==> src/rtl/mem_arbiter.sv <==
// Two-client (I-cache / D-cache) arbiter onto a single memory port.
// Round-robin on simultaneous requests, one-cycle RELEASE gap between grants.
module mem_arbiter #(
    parameter int ADDR_W = 28,
    parameter int DATA_W = 128
) (
    input  logic              clk,
    input  logic              proc_reset_n,
    input  logic              i_mem_read,
    input  logic              i_mem_write,
    input  logic [ADDR_W-1:0] i_mem_addr,
    input  logic [DATA_W-1:0] i_mem_wdata,
    output logic [DATA_W-1:0] i_mem_rdata,
    output logic              i_mem_ready,
    input  logic              d_mem_read,
    input  logic              d_mem_write,
    input  logic [ADDR_W-1:0] d_mem_addr,
    input  logic [DATA_W-1:0] d_mem_wdata,
    output logic [DATA_W-1:0] d_mem_rdata,
    output logic              d_mem_ready,
    output logic              mem_read,
    output logic              mem_write,
    output logic [ADDR_W-1:0] mem_addr,
    output logic [DATA_W-1:0] mem_wdata,
    input  logic [DATA_W-1:0] mem_rdata,
    input  logic              mem_ready
);

    typedef enum logic [1:0] {
        IDLE    = 2'd0,
        GRANT_I = 2'd1,
        GRANT_D = 2'd2,
        RELEASE = 2'd3
    } state_e;

    state_e            state_q, state_d;
    logic              last_grant_q, last_grant_d;
    logic              mem_read_q, mem_read_d;
    logic              mem_write_q, mem_write_d;
    logic [ADDR_W-1:0] mem_addr_q, mem_addr_d;
    logic [DATA_W-1:0] mem_wdata_q, mem_wdata_d;
    logic              i_req, d_req;

    assign i_req = i_mem_read | i_mem_write;
    assign d_req = d_mem_read | d_mem_write;

    always_ff @(posedge clk or negedge proc_reset_n) begin
        if (!proc_reset_n) begin
            state_q      <= IDLE;
            last_grant_q <= 1'b1;
            mem_read_q   <= 1'b0;
            mem_write_q  <= 1'b0;
            mem_addr_q   <= '0;
            mem_wdata_q  <= '0;
        end else begin
            state_q      <= state_d;
            last_grant_q <= last_grant_d;
            mem_read_q   <= mem_read_d;
            mem_write_q  <= mem_write_d;
            mem_addr_q   <= mem_addr_d;
            mem_wdata_q  <= mem_wdata_d;
        end
    end

    always_comb begin
        state_d      = state_q;
        last_grant_d = last_grant_q;
        mem_read_d   = mem_read_q;
        mem_write_d  = mem_write_q;
        mem_addr_d   = mem_addr_q;
        mem_wdata_d  = mem_wdata_q;
        case (state_q)
            IDLE: begin
                // On a tie, I wins only if D held the previous grant
                if (i_req && (!d_req || last_grant_q)) begin
                    state_d      = GRANT_I;
                    last_grant_d = 1'b0;
                    mem_addr_d   = i_mem_addr;
                    mem_wdata_d  = i_mem_wdata;
                    mem_write_d  = i_mem_write;
                    mem_read_d   = i_mem_read & ~i_mem_write;
                end else if (d_req) begin
                    state_d      = GRANT_D;
                    last_grant_d = 1'b1;
                    mem_addr_d   = d_mem_addr;
                    mem_wdata_d  = d_mem_wdata;
                    mem_write_d  = d_mem_write;
                    mem_read_d   = d_mem_read & ~d_mem_write;
                end
            end
            GRANT_I, GRANT_D: begin
                if (mem_ready) begin
                    state_d     = RELEASE;
                    mem_read_d  = 1'b0;
                    mem_write_d = 1'b0;
                    mem_addr_d  = '0;
                    mem_wdata_d = '0;
                end
            end
            RELEASE: state_d = IDLE;
            default: state_d = IDLE;
        endcase
    end

    always_comb begin
        i_mem_ready = 1'b0;
        d_mem_ready = 1'b0;
        i_mem_rdata = '0;
        d_mem_rdata = '0;
        if (state_q == GRANT_I) begin
            i_mem_ready = mem_ready;
            i_mem_rdata = mem_rdata;
        end
        if (state_q == GRANT_D) begin
            d_mem_ready = mem_ready;
            d_mem_rdata = mem_rdata;
        end
    end

    assign mem_read  = mem_read_q;
    assign mem_write = mem_write_q;
    assign mem_addr  = mem_addr_q;
    assign mem_wdata = mem_wdata_q;

endmodule

==> config.mk <==
export PLATFORM = ihp-sg13g2
export DESIGN_NAME = mem_arbiter
export DESIGN_NICKNAME = d
export VERILOG_FILES = /design/src/rtl/mem_arbiter.sv
export SDC_FILE = /design/constraint.sdc
export NUM_CORES = 1
export LEC_CHECK = 0
export BUFFER_PORTS_ARGS = -buffer_cell sg13g2_buf_2
export CAP_MARGIN = 40
export CORE_AREA = 35 35 261 264
export CTS_BUF_LIST = sg13g2_buf_2
export DETAILED_ROUTE_END_ITERATION = 10
export DIE_AREA = 0 0 296 299
export PLACE_DENSITY = 0.81
export SLEW_MARGIN = 15
export SYNTH_ARGS = -nofsm -noshare
export SYNTH_HDL_FRONTEND = slang
export SYNTH_SLANG_ARGS = --single-unit
==> constraint.sdc <==
create_clock -name clk -period 1.8 [get_ports clk]
set_input_delay 0.27 -clock clk [delete_from_list [all_inputs] [get_ports clk]]
set_output_delay 0.27 -clock clk [all_outputs]
set_load 0.01 [all_outputs]
==> results of run 1 <==
-- worst max-delay path: stages, from the launching register on --
cell	delay, ns
sg13g2_dfrbpq_2	0.21
sg13g2_buf_1	0.08
sg13g2_nor2_1	0.06
sg13g2_buf_2	0.15
sg13g2_buf_1	0.18
sg13g2_buf_1	0.18
sg13g2_buf_1	0.19
sg13g2_nand4_1	0.16
sg13g2_nand3_1	0.09
sg13g2_dlygate4sd3_1	0.38
-- stage by stage --
step	utilization	cell area (um2)	std cells	hold WS, ns
3_5_place_dp	0.5283	26580	2226	0.2852
6_report	0.5931	29840	2447	0.01970
4_1_cts	0.5384	27090	2279	0.0003241
3_3_place_gp	0.5280	26560	2224	0.2871
2_1_floorplan	-	17900	1224	0.2872
5_1_grt	0.5931	29840	2447	-0.02616
-- worst max-delay path by stage --
stage | endpoint | slack, ns
2_1_floorplan | mem_addr[22] | 0.66
3_3_place_gp | mem_wdata[116] | 0.25
3_5_place_dp | mem_addr[27] | 0.22
4_1_cts | i_mem_rdata[66] | 0.005
5_1_grt | i_mem_rdata[66] | -0.08
6_report | mem_addr[12] | 0.04
-- routing by layer --
metal / global-route usage / vias to the layer above / part of all wire
Metal3: 0.2386 / 1470 / 0.45
Metal5: 0.0008413 / - / 0.0065
Metal4: 0.009828 / 88 / 0.096
Metal2: 0.3212 / 7928 / 0.45
Metal1: - / 6968 / -
-- timing repair --
action / CTS / global route
pin swaps: 0 / 0
hold buffers: 3 / 164
gates resized for setup: 3 / 17
hold endpoints to repair: 3 / 99
setup buffers: 0 / 4
gates cloned: 0 / 0
setup endpoints to repair: 31 / 151
-- kinds of logic after synthesis --
logic type / count (synthesis) / share of synthesized area
and+or+nand+nor: 896 / 0.4694
DFF: 161 / 0.4406
buffers and inverters: 156 / 0.08290
AOI/OAI and AO/OA: 10 / 0.006279
xor gates and xnor gates: 1 / 0.0008108
-- layout by cell type (no fill, tap or decap), drive strengths merged --
cell type	n
dfrbpq	161
a22oi	2
or4	1
nand2b	1
nor2	3
and2	259
dlygate4sd3	167
buf	1209
a221oi	2
a21o	2
nor2b	4
nand3	156
nand4	312
nand2	160
inv	3
xor2	1
o21ai	4
-- power by group through the flow --
stage          combinational (uW)  sequential (uW)  clock [uW]
6_report                    10600             7520        1510
3_5_place_dp                 9370             7550           0
2_1_floorplan                4650             7690           0
3_3_place_gp                 9130             7510           0
5_1_grt                     11200             7580        1630
4_1_cts                      9420             7460        1480
-- area by class of cell --
| type | count | area [um2] |
|---|---|---|
| flip-flops and latches | 161 | 7891 |
| clock inverters | 1 | 5.443 |
| inverters | 2 | 10.89 |
| multi-input cells | 907 | 8539 |
| repair buffers | 1327 | 12950 |
| clock buffers | 49 | 444.5 |
| fillers | 2565 | 20470 |
-- sequential cells by signal, summed over array words and instances (netlist names) --
register,cells
mem_addr,28
mem_write,1
state_q,2
mem_wdata,128
last_grant_q,1
mem_read,1
==> impl_metrics.toml, run 1 <==
[routing]
amount_of_wire_on_metal3_after_detailed_routing_um = 49920
route.detailed.wl_per_inst_um = 45.70
wirelength_metal2_um = 50410
routed_wirelength_um = 111800
route.metal4.wl_um = 10750
avgViaCountPerCell = 6.724
drtIter0Drc = 1951
ant_nets = 0
firstDrtPassIters = 5
dr_total_vias = 16450
drc = 0

[finish]
antenna_cells = 0
syn2layout_area_growth_pct = 66.68
final_net_count = 2895
post_route_cells_drive_above_1_share = 0.3919

[setup_path]
timing.critical_path.arrival_ns = 2.11
path_max_fanout = 7
crit_type = "reg2reg"
rr_worst_depth = 9
crit_required_ns = 2.14
terminus_of_the_critical_flop_to_flop_path = "mem_addr[12]"
critPathLaunch = "state_q[1]"
worst-r2r-setup-slack_ns = 0.04
cp-start-kind = "flop"
timing.critical_path.to_type = "flop"
timing.rr.start = "state_q[1]"

[job]
timing.max_cap.violations = 0

[pwr]
power.sequential.fraction = 0.383
comb_power_share = 0.540
p_switching_uw = 7637
leakage_uw = 1.545
internal-power_uw = 11970
power_density_nw_per_um2 = 657.0
design_power_total_uw = 19600
power.share.clock = 0.077
vdd_ir_drop_max_uv = 18220
swShare = 0.3896

[timing]
postLayoutSetupSlackWorst_ns = 0.03666
fin_tns_setup_ns = 0
number_of_max_fanout_violations_in_the_final_report = 1
hold_violations_final = 0
layout_min_cycle_time_ns = 1.763
fmaxAchievable_mhz = 567.1
report.final.setup_viol = 0
maxSlewViolCount = 0
tightest_slew_ns = 0.2811
post-route-period-util = 0.9796
fin_worst_skew_ns = 0.03729
slew_headroom = 0.8879

[clock_network]
cts.sink_count = 161
clock_tree.root_cell = "sg13g2_buf_2"
clkLatencyLatePin_ns = 0.46
clkTransAtPathRegs_ns = 0.09
htree_num_levels = 5
tritoncts_clock_tree = "built"
cts_buffers = 49
number_of_buffers_between_clock_root_and_the_deepest_sink = 3

[global_route]
grt_overflow = 0
grt.total_usage = 0.1404
grt_start_max_net_pins = 17
first_global_vias = 13890
grt_first_pass_wirelength_um = 132100
initial_antenna_violation_count = 1

[worst_hold_path]
destination_of_the_worst_hold_path = "mem_addr[21]"
min_delay_path_depth = 3
hold_start = "d_mem_addr[21]"
hp_class = "in2reg"

[synth]
synth_sequential_area_ratio = 0.4406
top_cells_by_instance_count_after_synthesis = "sg13g2_nand4_1 (312), sg13g2_and2_1 (259), sg13g2_dfrbpq_1 (161)"
postSynth.topFlopCell = "sg13g2_dfrbpq_1"
postSynthNetCount = 1671
syn_area_per_cell_um2 = 14.63
yosys_synthesis_warning_count = 1
post_synth_main_area_contributors = "sg13g2_dfrbpq_1 (44%), sg13g2_nand4_1 (19%), sg13g2_and2_1 (13%), sg13g2_nand3_1 (7.9%), sg13g2_nand2_1 (6.5%)"
synth_area_um2 = 17900
netlist-cell-type-count = 19
syn_inst = 1224
synth-seq-cells = 161
post-synth-top-area-cell = "sg13g2_dfrbpq_1"
synthMostInstantiatedCell = "sg13g2_nand4_1"
synth_top_area_share = 0.4406

[placed_design]
placement.io_buffers = 862
total_half_perimeter_wirelength_after_legalization_and_detailed_placement_um = 90550
placer_congestion_estimate = 0.6980
pre_cts_setup_slack_ns = 0.2233

[floorplanning]
fp-row-count = 59
initial_utilization = 0.3558
dieArea_um2 = 88500
floorplan.tapcells = 0
die_x_um = 296
die_y_um = 299
count_of_pins_on_the_block_boundary = 863
core_um2 = 50310

[outcome]
run_status = "finished, violations left"
violations = "fanout limit"
(Power assumes the default switching activity.)
==> inputs of run 2 (changes only) <==
--- a/config.mk
+++ b/config.mk
@@ -11,6 +11,7 @@
 export CTS_BUF_LIST = sg13g2_buf_2
 export DETAILED_ROUTE_END_ITERATION = 10
 export DIE_AREA = 0 0 296 299
+export GPL_TIMING_DRIVEN = 0
 export PLACE_DENSITY = 0.81
 export SLEW_MARGIN = 15
 export SYNTH_ARGS = -nofsm -noshare
==> constraint.sdc (replaced) <==
create_clock -name clk -period 1.8 [get_ports clk]
set_input_delay 0.27 -clock clk [delete_from_list [all_inputs] [get_ports clk]]
set_output_delay 0.27 -clock clk [all_outputs]
set_load 0.1 [all_outputs]
==> impl_metrics.toml, run 2 (synthesized netlist as in run 1, its figures left out) <==
[finish]
most_common_cell_after_layout_fill_and_taps_aside = "sg13g2_buf_2"
fill_cells = 1847
multi_input_comb_area_um2 = 8600
post_route_cells_drive_above_1_share = 0.4132
final_net_count = 3035
syn2layout_area_growth_pct = 103.6
commonest_cells_after_routing_fill_and_taps_aside = "sg13g2_buf_2 (743), sg13g2_nand4_1 (312), sg13g2_dlygate4sd3_1 (271)"
number_of_flip_flops_under_the_largest_register_name = 128
final_design_area_no_fill_um2 = 36460
final-seq-area_um2 = 7891

[timing]
hold_violations_final = 0
grt_setup_unrepaired = "yes"
fin_tns_setup_ns = -1.066
maxSlewViolCount = 0
fin_worst_skew_ns = 0.05346
fmaxAchievable_mhz = 515.8
tightest_slew_ns = 0.3122
post-route-period-util = 1.077
report.final.setup_viol = 24
slew_headroom = 0.8755
postLayoutSetupSlackWorst_ns = -0.1386
timing.hold.ws_ns = 0.01932
layout_min_cycle_time_ns = 1.939
number_of_max_fanout_violations_in_the_final_report = 1

[routing]
route.detailed.wl_per_inst_um = 56.68
dr_total_vias = 19430
firstDrtPassIters = 5
ant_nets = 0
routed_wirelength_um = 146800
drtIter0Drc = 3233
route.metal4.wl_um = 23550
drc = 0
avgViaCountPerCell = 7.503
highest-signal-layer = "Metal5"
wirelength_metal2_um = 60820
amount_of_wire_on_metal3_after_detailed_routing_um = 58190

[floorplanning]
count_of_pins_on_the_block_boundary = 863
floorplan.tapcells = 0
initial_utilization = 0.3558
die_x_um = 296
fp-row-count = 59
die_y_um = 299
dieArea_um2 = 88500
core_um2 = 50310

[clock_network]
number_of_buffers_between_clock_root_and_the_deepest_sink = 3
clock_tree.root_cell = "sg13g2_buf_2"
clkLatencyLatePin_ns = 0.50
cts.sink_count = 161
htree_num_levels = 5
tritoncts_clock_tree = "built"
clkTransAtPathRegs_ns = 0.08
cts_buffers = 49

[pwr]
leakage_uw = 1.394
design_power_total_uw = 34410
vdd_ir_drop_max_uv = 26030
power_density_nw_per_um2 = 943.9

[setup_path]
path_max_fanout = 8
cp-start-kind = "flop"
crit_type = "reg2reg"
timing.critical_path.arrival_ns = 2.30
worst-r2r-setup-slack_ns = -0.14
crit_required_ns = 2.16
timing.critical_path.to_type = "flop"

[placed_design]
post_dp_cell_area_um2 = 27000
placer_congestion_estimate = 0.7066
total_half_perimeter_wirelength_after_legalization_and_detailed_placement_um = 99560
placement.io_buffers = 862

[global_route]
first_global_vias = 16110
initial_antenna_violation_count = 3
grt.total_usage = 0.1796
grt_first_pass_wirelength_um = 168000
grt_overflow = 0
grt_start_max_net_pins = 17

[worst_hold_path]
hp_class = "in2reg"

[outcome]
violations = "fanout limit, setup timing"
run_status = "finished, violations left"

[job]
timing.max_cap.violations = 0
-- run 2: cell types whose count changed in the layout (fill, tap and decap cells not counted), sizes merged --
cell | before | now
antennanp | 0 | 3
buf | 1209 | 1245
dlygate4sd3 | 167 | 271
-- run 2: layout make-up --
cell class,count,share of cell area
Antenna cell,3,0.0004479
Buffer,154,0.05629
Clock buffer,49,0.01219
Clock inverter,1,0.0001493
Inverter,2,0.0002986
Multi-Input combinational cell,907,0.2359
Sequential cell,161,0.2164
Timing Repair Buffer,1313,0.4783
-- run 2: path summary, 6_finish.rpt --
check / startpoint / to / cells after the start
max: state_q[1] / mem_addr[0] / 9
min: i_mem_wdata[123] / mem_wdata[123] / 3
min reg2reg: mem_wdata[73] / mem_wdata[73] / 2
min in group asynchronous: proc_reset_n / mem_wdata[16] / 3
max in group asynchronous: proc_reset_n / mem_wdata[73] / 6
max reg2reg: state_q[1] / mem_addr[0] / 9
-- run 2: what timing repair did --
action,in CTS,in global routing
pin swaps,5,41
setup endpoints to repair,293,295
hold buffers,166,105
endpoints found under the hold margin,95,71
setup buffers,2,2
resized for setup,419,189
-- run 2: per-stage QoR --
stage	instances	setup WS, ns	utilization
5_1_grt	2588	-0.2113	0.7244
3_3_place_gp	2086	-0.7200	0.5113
6_report	2590	-0.1386	0.7246
4_1_cts	2480	0.0004612	0.6546
3_5_place_dp	2262	-0.3592	0.5366
2_1_floorplan	1224	0.5143	-
-- run 2: critical path, stage by stage, from the launching register on --
cell	delay [ns]
sg13g2_dfrbpq_2	0.22
sg13g2_nor2_1	0.07
sg13g2_buf_2	0.10
sg13g2_buf_2	0.14
sg13g2_buf_2	0.12
sg13g2_buf_1	0.14
sg13g2_buf_1	0.23
sg13g2_nand4_1	0.25
sg13g2_nand3_1	0.14
sg13g2_dlygate4sd3_1	0.44
-- run 2: power by group --
group / total [uW] / internal (uW) / switching, uW
Combinational: 25200 / 7890 / 17300
Sequential: 7580 / 6920 / 656
Clock: 1660 / 545 / 1110
Total: 34400 / 15400 / 19000
-- run 2: layer usage --
metal   vias to the layer above  track usage
Metal1                     7241            -
Metal4                      368      0.03397
Metal3                     2655       0.2796
Metal2                     9169       0.4142
Metal5                        -     0.006998
==> inputs of run 3 (changes only) <==
--- a/config.mk
+++ b/config.mk
@@ -13,6 +13,7 @@
 export DIE_AREA = 0 0 296 299
 export GPL_TIMING_DRIVEN = 0
 export PLACE_DENSITY = 0.81
+export REMOVE_ABC_BUFFERS = 1
 export SLEW_MARGIN = 15
 export SYNTH_ARGS = -nofsm -noshare
 export SYNTH_HDL_FRONTEND = slang
==> constraint.sdc (replaced) <==
create_clock -name clk -period 1.8 [get_ports clk]
set_input_delay 0.27 -clock clk [delete_from_list [all_inputs] [get_ports clk]]
set_output_delay 0.27 -clock clk [all_outputs]
set_load 0.05 [all_outputs]
==> impl_metrics.toml, run 3 (synthesized netlist as in run 1, its figures left out) <==
[timing]
fin_tns_setup_ns = -0.2962
report.final.setup_viol = 13
fin_worst_skew_ns = 0.04475
postLayoutSetupSlackWorst_ns = -0.06021
post-route-period-util = 1.033
maxSlewViolCount = 0
hold_violations_final = 0
slew_headroom = 0.8828
tightest_slew_ns = 0.2939
timing.hold.ws_ns = 0.04417
layout_min_cycle_time_ns = 1.860
fmaxAchievable_mhz = 537.6
number_of_max_fanout_violations_in_the_final_report = 1
grt_setup_unrepaired = "yes"

[global_route]
grt_start_max_net_pins = 17
initial_antenna_violation_count = 0
grt_first_pass_wirelength_um = 143900
first_global_vias = 14670
grt.total_usage = 0.1526
grt_overflow = 0

[finish]
fill_cells = 2167
most_common_cell_after_layout_fill_and_taps_aside = "sg13g2_buf_2"
number_of_flip_flops_under_the_largest_register_name = 128
final_design_area_no_fill_um2 = 32650
post_route_cells_drive_above_1_share = 0.3940
commonest_cells_after_routing_fill_and_taps_aside = "sg13g2_buf_2 (832), sg13g2_nand4_1 (312), sg13g2_dlygate4sd3_1 (262)"
antenna_cells = 0
syn2layout_area_growth_pct = 82.40
final_net_count = 2968

[pwr]
power_density_nw_per_um2 = 782.8
design_power_total_uw = 25560
vdd_ir_drop_max_uv = 13360
leakage_uw = 1.497

[clock_network]
clkTransAtPathRegs_ns = 0.07
clkLatencyLatePin_ns = 0.47
cts.sink_count = 161
tritoncts_clock_tree = "built"
clock_tree.root_cell = "sg13g2_buf_2"
htree_num_levels = 5
cts_buffers = 49
number_of_buffers_between_clock_root_and_the_deepest_sink = 3

[setup_path]
timing.critical_path.arrival_ns = 2.17
crit_type = "reg2reg"
worst-r2r-setup-slack_ns = -0.06
rr_worst_depth = 12
crit_chain = "buf_1 -> nor2_2 -> buf_2 -> buf_1 -> buf_2 -> a22oi_1 -> buf_1 -> buf_2 -> buf_2 -> buf_2 -> nand2_1 -> nand3_1"
path_max_fanout = 8
timing.critical_path.to_type = "flop"
crit_path_frequent_cell = "sg13g2_buf_2"
slowest_delay_ns = 0.21
cp-start-kind = "flop"
crit_required_ns = 2.11
slowest_stage = "sg13g2_dfrbpq_2"

[routing]
route.metal4.wl_um = 17420
drc = 0
firstDrtPassIters = 6
amount_of_wire_on_metal3_after_detailed_routing_um = 57240
routed_wirelength_um = 128900
dr_total_vias = 17880
ant_nets = 0
route.detailed.wl_per_inst_um = 51.17
avgViaCountPerCell = 7.094
drtIter0Drc = 2290
wirelength_metal2_um = 53350

[placed_design]
pre_cts_setup_slack_ns = -0.8344
placement.io_buffers = 862
post_dp_cell_area_um2 = 26190
placer_congestion_estimate = 0.7997
total_half_perimeter_wirelength_after_legalization_and_detailed_placement_um = 91850

[floorplanning]
initial_utilization = 0.3558
core_um2 = 50310
die_x_um = 296
dieArea_um2 = 88500
count_of_pins_on_the_block_boundary = 863
die_y_um = 299
floorplan.tapcells = 0
fp-row-count = 59

[worst_hold_path]
hp_class = "in2reg"
min_delay_path_depth = 3

[job]
timing.max_cap.violations = 0

[outcome]
violations = "fanout limit, setup timing"
run_status = "finished, violations left"
==> run 3: final cells by class <==
type                            count  area [um2]  area share
Timing Repair Buffer             1400       15730      0.4818
Clock inverter                      1       5.443   0.0001667
Sequential cell                   161        7891      0.2417
Inverter                            2       10.89   0.0003334
Multi-Input combinational cell    907        8569      0.2624
Clock buffer                       49       444.5     0.01361
==> run 3: final timing paths <==
| kind | start | endpoint |
|---|---|---|
| max | state_q[1] | mem_wdata[2] |
| min | i_mem_wdata[95] | mem_wdata[95] |
| max reg2reg | state_q[1] | mem_wdata[2] |
| min reg2reg | mem_read | mem_read |
| max in group asynchronous | proc_reset_n | mem_wdata[104] |
| min in group asynchronous | proc_reset_n | mem_wdata[77] |
==> run 3: critical path: cells and delay by family, from the launching register on <==
kind,cells,cell delay [ns]
AO/OA/AOI/OAI,1,0.14
buffers and inverters,8,1.14
flip-flops,1,0.21
AND/OR/NAND/NOR,3,0.24
==> run 3: what timing repair did <==
| item | 4_1_cts | 5_1_grt |
|---|---|---|
| pin swaps | 3 | 24 |
| setup buffers | 10 | 3 |
| gates cloned | 0 | 0 |
| endpoints found under the setup margin | 414 | 238 |
| hold buffers | 48 | 214 |
| resized for setup | 156 | 140 |
| hold endpoints to repair | 35 | 127 |
==> run 3: per-layer routing <==
layer   share of wire  track usage  up-vias
Metal1              -            -     7116
Metal2           0.41       0.3353     8694
Metal3           0.44       0.2583     1967
Metal4           0.14      0.02443      101
Metal5         0.0073     0.002180        -
==> run 3: metrics by stage <==
step	cells	utilization
after CTS	2305	0.5621
after global routing	2520	0.6490
final	2520	0.6490
after detailed placement	2200	0.5206
after floorplan	1070	-
after global placement	1932	0.4820
==> run 3: report_power, final <==
group | switching [uW] | internal, uW
Clock | 1030 | 544
Sequential | 607 | 6930
Combinational | 11200 | 5240
